File: config.mk
export PLATFORM = ihp-sg13g2
export DESIGN_NAME = line_word_packer
export DESIGN_NICKNAME = d
export VERILOG_FILES = /design/src/rtl/line_word_packer.sv
export SDC_FILE = /design/constraint.sdc
export NUM_CORES = 2
export LEC_CHECK = 0
export BUFFER_PORTS_ARGS = -buffer_cell sg13g2_buf_2
export CAP_MARGIN = 20
export CORE_MARGIN = 25
export CORE_UTILIZATION = 60
export CTS_CLUSTER_SIZE = 6
export DETAILED_ROUTE_END_ITERATION = 16
export PLACE_DENSITY = 0.82
export REMOVE_ABC_BUFFERS = 1
export SKIP_LAST_GASP = 1
export SYNTH_ARGS = -nofsm -noshare
export SYNTH_HDL_FRONTEND = slang
export SYNTH_SLANG_ARGS = --single-unit
export TNS_END_PERCENT = 30
File: constraint.sdc
create_clock -name sys_clk_i -period 2.4 [get_ports sys_clk_i]
set_clock_uncertainty 0.05 [all_clocks]
set_input_delay 0 -clock sys_clk_i [delete_from_list [all_inputs] [get_ports sys_clk_i]]
set_output_delay 0 -clock sys_clk_i [all_outputs]
set_load 0.01 [all_outputs]
File: src/rtl/line_word_packer.sv
`default_nettype none
// ============================================================================
// Module : line_word_packer
// Packs narrow sensor words into wide DDR write words, flushing a masked
// partial word at each line end, with line/frame statistics.
// Rev    : 1.0  initial release
// ============================================================================
module line_word_packer #(
    parameter int g_DWIDTH_I  = 32,
    parameter int g_DWIDTH_O  = 512,
    parameter bit g_MSB_FIRST = 1'b0,
    parameter int g_START_LEN = 4
) (
    input  logic                               sys_clk_i,
    input  logic                               rst_i,
    input  logic                               frame_valid_i,
    input  logic                               data_valid_i,
    input  logic [g_DWIDTH_I-1:0]              data_i,
    output logic                               m_valid_o,
    input  logic                               m_ready_i,
    output logic [g_DWIDTH_O-1:0]              m_data_o,
    output logic [g_DWIDTH_O/g_DWIDTH_I-1:0]   m_keep_o,
    output logic                               m_last_o,
    output logic                               start_ddr_w_o,
    output logic [15:0]                        h_count_o,
    output logic [15:0]                        v_count_o,
    output logic [31:0]                        frame_beats_o,
    output logic                               ovf_o
);

    localparam int c_R  = g_DWIDTH_O / g_DWIDTH_I;
    localparam int c_CW = $clog2(c_R);

    logic [c_CW-1:0]       r_cnt;
    logic [g_DWIDTH_O-1:0] r_pack;
    logic                  r_pend;
    logic                  r_dv_d1;
    logic                  r_fv_d1;
    logic [15:0]           r_hc;
    logic [31:0]           r_beats;
    logic [3:0]            r_start_cnt;

    logic                  r_m_valid;
    logic [g_DWIDTH_O-1:0] r_m_data;
    logic [c_R-1:0]        r_m_keep;
    logic                  r_m_last;
    logic                  r_start;
    logic [15:0]           r_h_count;
    logic [15:0]           r_v_count;
    logic [31:0]           r_frame_beats;
    logic                  r_ovf;

    logic                  w_v;
    logic                  w_fe;
    logic                  w_sof;
    logic                  w_eof;
    logic                  w_xfer;
    logic                  w_load;
    logic                  w_last;
    logic [c_CW-1:0]       w_lane;
    logic [c_R-1:0]        w_keep;
    logic [g_DWIDTH_O-1:0] w_pack_nxt;

    assign w_v    = data_valid_i & frame_valid_i;
    assign w_fe   = r_dv_d1 & ~w_v;
    assign w_sof  = frame_valid_i & ~r_fv_d1;
    assign w_eof  = ~frame_valid_i & r_fv_d1;
    // A full word and a partial flush are mutually exclusive: pend implies cnt==0.
    assign w_xfer = r_pend | (w_fe & (r_cnt != '0));
    assign w_load = w_xfer & (~r_m_valid | m_ready_i);
    assign w_last = r_pend ? ~w_v : 1'b1;
    assign w_lane = g_MSB_FIRST ? ~r_cnt : r_cnt;

    always_comb begin
        w_keep = '0;
        for (int k = 0; k < c_R; k++) begin
            if (r_pend)
                w_keep[k] = 1'b1;
            else if (g_MSB_FIRST)
                w_keep[k] = (k >= c_R - int'(r_cnt));
            else
                w_keep[k] = (k < int'(r_cnt));
        end
    end

    // First lane of a word wipes the rest so unused lanes always read zero.
    always_comb begin
        w_pack_nxt = (r_cnt == '0) ? '0 : r_pack;
        w_pack_nxt[int'(w_lane) * g_DWIDTH_I +: g_DWIDTH_I] = data_i;
    end

    always_ff @(posedge sys_clk_i) begin
        if (rst_i) begin
            r_cnt         <= '0;
            r_pack        <= '0;
            r_pend        <= 1'b0;
            r_dv_d1       <= 1'b0;
            r_fv_d1       <= 1'b0;
            r_hc          <= '0;
            r_beats       <= '0;
            r_start_cnt   <= '0;
            r_m_valid     <= 1'b0;
            r_m_data      <= '0;
            r_m_keep      <= '0;
            r_m_last      <= 1'b0;
            r_start       <= 1'b0;
            r_h_count     <= '0;
            r_v_count     <= '0;
            r_frame_beats <= '0;
            r_ovf         <= 1'b0;
        end else begin
            r_dv_d1 <= w_v;
            r_fv_d1 <= frame_valid_i;
            r_pend  <= w_v & (&r_cnt);

            if (w_v) begin
                r_pack <= w_pack_nxt;
                r_cnt  <= r_cnt + c_CW'(1);
            end else if (w_fe) begin
                r_cnt  <= '0;
            end

            if (w_load) begin
                r_m_valid <= 1'b1;
                r_m_data  <= r_pack;
                r_m_keep  <= w_keep;
                r_m_last  <= w_last;
            end else if (m_ready_i) begin
                r_m_valid <= 1'b0;
            end

            if (w_sof)
                r_ovf <= 1'b0;
            else if (w_xfer & ~w_load)
                r_ovf <= 1'b1;

            if (w_v) begin
                r_hc <= r_hc + 16'd1;
            end else if (w_fe) begin
                r_h_count <= r_hc;
                r_hc      <= '0;
            end

            if (w_sof)
                r_v_count <= '0;
            else if (w_fe)
                r_v_count <= r_v_count + 16'd1;

            if (w_sof)
                r_beats <= '0;
            else if (w_load)
                r_beats <= r_beats + 32'd1;

            // A flush loaded on the frame's final edge still belongs to that frame.
            if (w_eof)
                r_frame_beats <= r_beats + {31'd0, w_load};

            if (w_load & w_last) begin
                r_start_cnt <= 4'(g_START_LEN - 1);
                r_start     <= 1'b1;
            end else if (r_start_cnt != '0) begin
                r_start_cnt <= r_start_cnt - 4'd1;
                r_start     <= 1'b1;
            end else begin
                r_start     <= 1'b0;
            end
        end
    end

    assign m_valid_o     = r_m_valid;
    assign m_data_o      = r_m_data;
    assign m_keep_o      = r_m_keep;
    assign m_last_o      = r_m_last;
    assign start_ddr_w_o = r_start;
    assign h_count_o     = r_h_count;
    assign v_count_o     = r_v_count;
    assign frame_beats_o = r_frame_beats;
    assign ovf_o         = r_ovf;

endmodule
`default_nettype wire

==> flow_summary.ini <==
[timing]
fmax_mhz = 494.6
rsz0062_at_grt = no
period_share_pct = 84.24
tightest_slew_ns = 0.6758
max_slew_margin_pct = 73.05
period_needed_ns = 2.022
fanout_violations = 1
hold_violations = 0
finalWorstSetupSlack_ns = 0.3782
whs_ns = 0.1100
setup_viol = 0
setup_tns_ns = 0
drv_slew = 0

[finish]
final_cells = 7507
fin_area_um2 = 123300
nets = 7542
fin_util_pct = 74.97
drive_gt1_share_pct = 26.56
layout_common_cells = dfrbpq_1, tiehi, nand2_1
antennaDiodeCount = 0
syn_to_final_growth_pct = 23.82
num-fill-cells = 6609

[critical_path]
r2r_cells = 9
crit_path_cell_trace = buf_1 -> or4_1 -> and3_2 -> o21ai_1 -> buf_8 -> buf_1 -> buf_1 -> nand2_1 -> a21oi_1
crit_top_cell = buf_1
crit_end = m_data_o[507]
r2r-start = r_cnt[2]
r2r_slack_ns = 0.38
crit_type = flip-flop to flip-flop
slowest_stage = buf_1
max_stage_delay_ns = 0.27
cp.required_ns = 2.64
startpoint = r_cnt[2]
arrival_ns = 2.26
r2r-end = m_data_o[507]
start_kind = flip-flop
critPathMaxFanout = 8
end_kind = flip-flop

[clocking]
cts_tree = built
cts_root_buf = buf_16
numClockSinks = 1167
cts_made_buffers = 244
htree_levels = 5
insertion_delay_ns = 0.43
post_cts_resized = 0
clk_path_buf_depth = 4
cts.clk_slew.worst_paths_ns = 0.02

[synthesis]
synth_xor_area_share_pct = 0.3499
synth_seq_cells = 1167
synth.distinct_cells = 37
synthesis.area_um2 = 99560
synth_comb_area_leader = simple AND/OR/NAND/NOR gates
syn_avg_cell_area_um2 = 18.68
ys_seq_area_share_pct = 57.43
syn_inst = 5331
synth-simple-area-share_pct = 19.69
yosysWarningCount = 1
synth-compound-area-share_pct = 14.30
synth_mux_area_share_pct = 0.1823

[pwr]
ir_drop_uv = 14890
powerDensity_nw_per_um2 = 400.5
power_leakage_nw = 3479
fin_total_pwr_mw = 49.38

[floorplanning]
design.die.area_um2 = 209200
initial_core_util_pct = 60.55
dieWidth_um = 457.4
fp.dieH_um = 457.4
num_rows = 107
ios = 633
taps = 0
core_um2 = 164400

[run]
cap_violations = 0

[grt]
grt_pass1_wl_um = 353100
grt-ovfl-total = 0
grt_util_all_layers_pct = 14.63
antenna_found_initial = 1
grt_max_degree = 17
grt_pass1_vias = 44103

[min_path]
hold_path.class = input port to flip-flop
holdPathStages = 4

[placed_design]
post-place-ws_ns = 0.3971
post-dp-hpwl_um = 188400
port_buffers = 632
place_inst = 7224
routabilityCongestion = 0.5693
dpl_cell_area_um2 = 111500

[route]
dr.pass1.iters = 5
drc_errors = 0
drt-total-wl_um = 243600
wl_per_cell_um = 32.45
drt.antenna.violating_nets = 0
dr_total_vias = 44674
drt_iter0_drc = 3316
dr_wl_metal4_um = 13840
vias_per_cell = 5.951
wl_metal3_um = 100700
metal2_length_um = 128800

[status]
status = complete, but fails checks
violations = max-fanout violations
-- sequential cells by signal, indices dropped and copies added (netlist names), 16 cells and up --
register	flops
m_data_o	512
r_pack	512
frame_beats_o	32
r_beats	32
h_count_o	16
m_keep_o	16
r_hc	16
v_count_o	16
-- kinds of logic (layout without fill, tap and decap cells) --
group                     count (synthesis)  after routing
AOI/OAI and AO/OA                      1217           1217
buffers and inverters                   645           1655
other                                     1           1167
xor gates and xnor gates                 24             24
and+or+nand+nor                        2267           2267
DFF                                    1167           1167
muxes                                    10             10
-- synth_stat cells, drive strengths merged --
| library cell | instances | area share (%) |
|---|---|---|
| a21o | 12 | 0.15 |
| a21oi | 904 | 11 |
| a221oi | 2 | 0.029 |
| a22oi | 229 | 2.5 |
| and2 | 49 | 0.45 |
| and3 | 18 | 0.23 |
| and4 | 26 | 0.38 |
| buf | 616 | 7.9 |
| dfrbpq | 1167 | 57 |
| inv | 29 | 0.16 |
| mux2 | 10 | 0.18 |
| nand2 | 1480 | 13 |
| nand2b | 7 | 0.064 |
| nand3 | 218 | 2.0 |
| nand3b | 12 | 0.15 |
| nand4 | 53 | 0.58 |
| nor2 | 300 | 2.2 |
| nor2b | 8 | 0.073 |
| nor3 | 57 | 0.53 |
| nor4 | 14 | 0.20 |
| o21ai | 70 | 0.64 |
| or2 | 17 | 0.15 |
| or3 | 6 | 0.077 |
| or4 | 2 | 0.029 |
| tiehi | 1 | 0.0073 |
| xnor2 | 10 | 0.15 |
| xor2 | 14 | 0.20 |
-- how the worst min path moves through the flow --
stage / slack, ns / end / start
2_1_floorplan: -0.0001 / m_data_o[100] / rst_i
3_3_place_gp: 0.17 / r_pack[26] / data_i[26]
3_5_place_dp: 0.18 / r_pack[26] / data_i[26]
4_1_cts: 0.02 / r_pack[376] / data_i[24]
5_1_grt: 0.04 / r_pack[376] / data_i[24]
6_report: 0.11 / r_pack[376] / data_i[24]
-- per-layer routing --
metal / global-route usage, % / vias to the layer above / part of all wire, %
Metal5: 0 / - / 0.092
Metal1: - / 21919 / -
Metal2: 37.71 / 20981 / 53
Metal3: 21.65 / 1754 / 41
Metal4: 0.7932 / 20 / 5.7
-- worst max-delay path, delay by kind of cell, from the launching register on --
kind,cells,cell delay [ns]
flops,1,0.20
simple gates,3,0.51
buf+inv,4,0.83
compound gates,2,0.29
-- power by group --
group / switching, mW / internal, mW
Clock: 6.56 / 15.0
Sequential: 0.0365 / 26.5
Combinational: 1.07 / 0.261
-- area by class of cell --
type                       count  area, µm²  share of cell area, %
clock buffer                 248      11230                  9.107
inverter                      29      159.7                 0.1295
timing repair buffer        1378      11870                  9.631
multi-input combinational   3518      34380                  27.89
tie                         1167       8470                  6.870
sequential                  1167      57170                  46.37
-- what timing repair did --
action / CTS / global route
endpoints found under the hold margin: 257 / 0
hold buffers: 35 / 0
setup buffers: 0 / 0
endpoints found under the setup margin: 0 / 0
No activity file was read; power rests on OpenSTA's default activity.
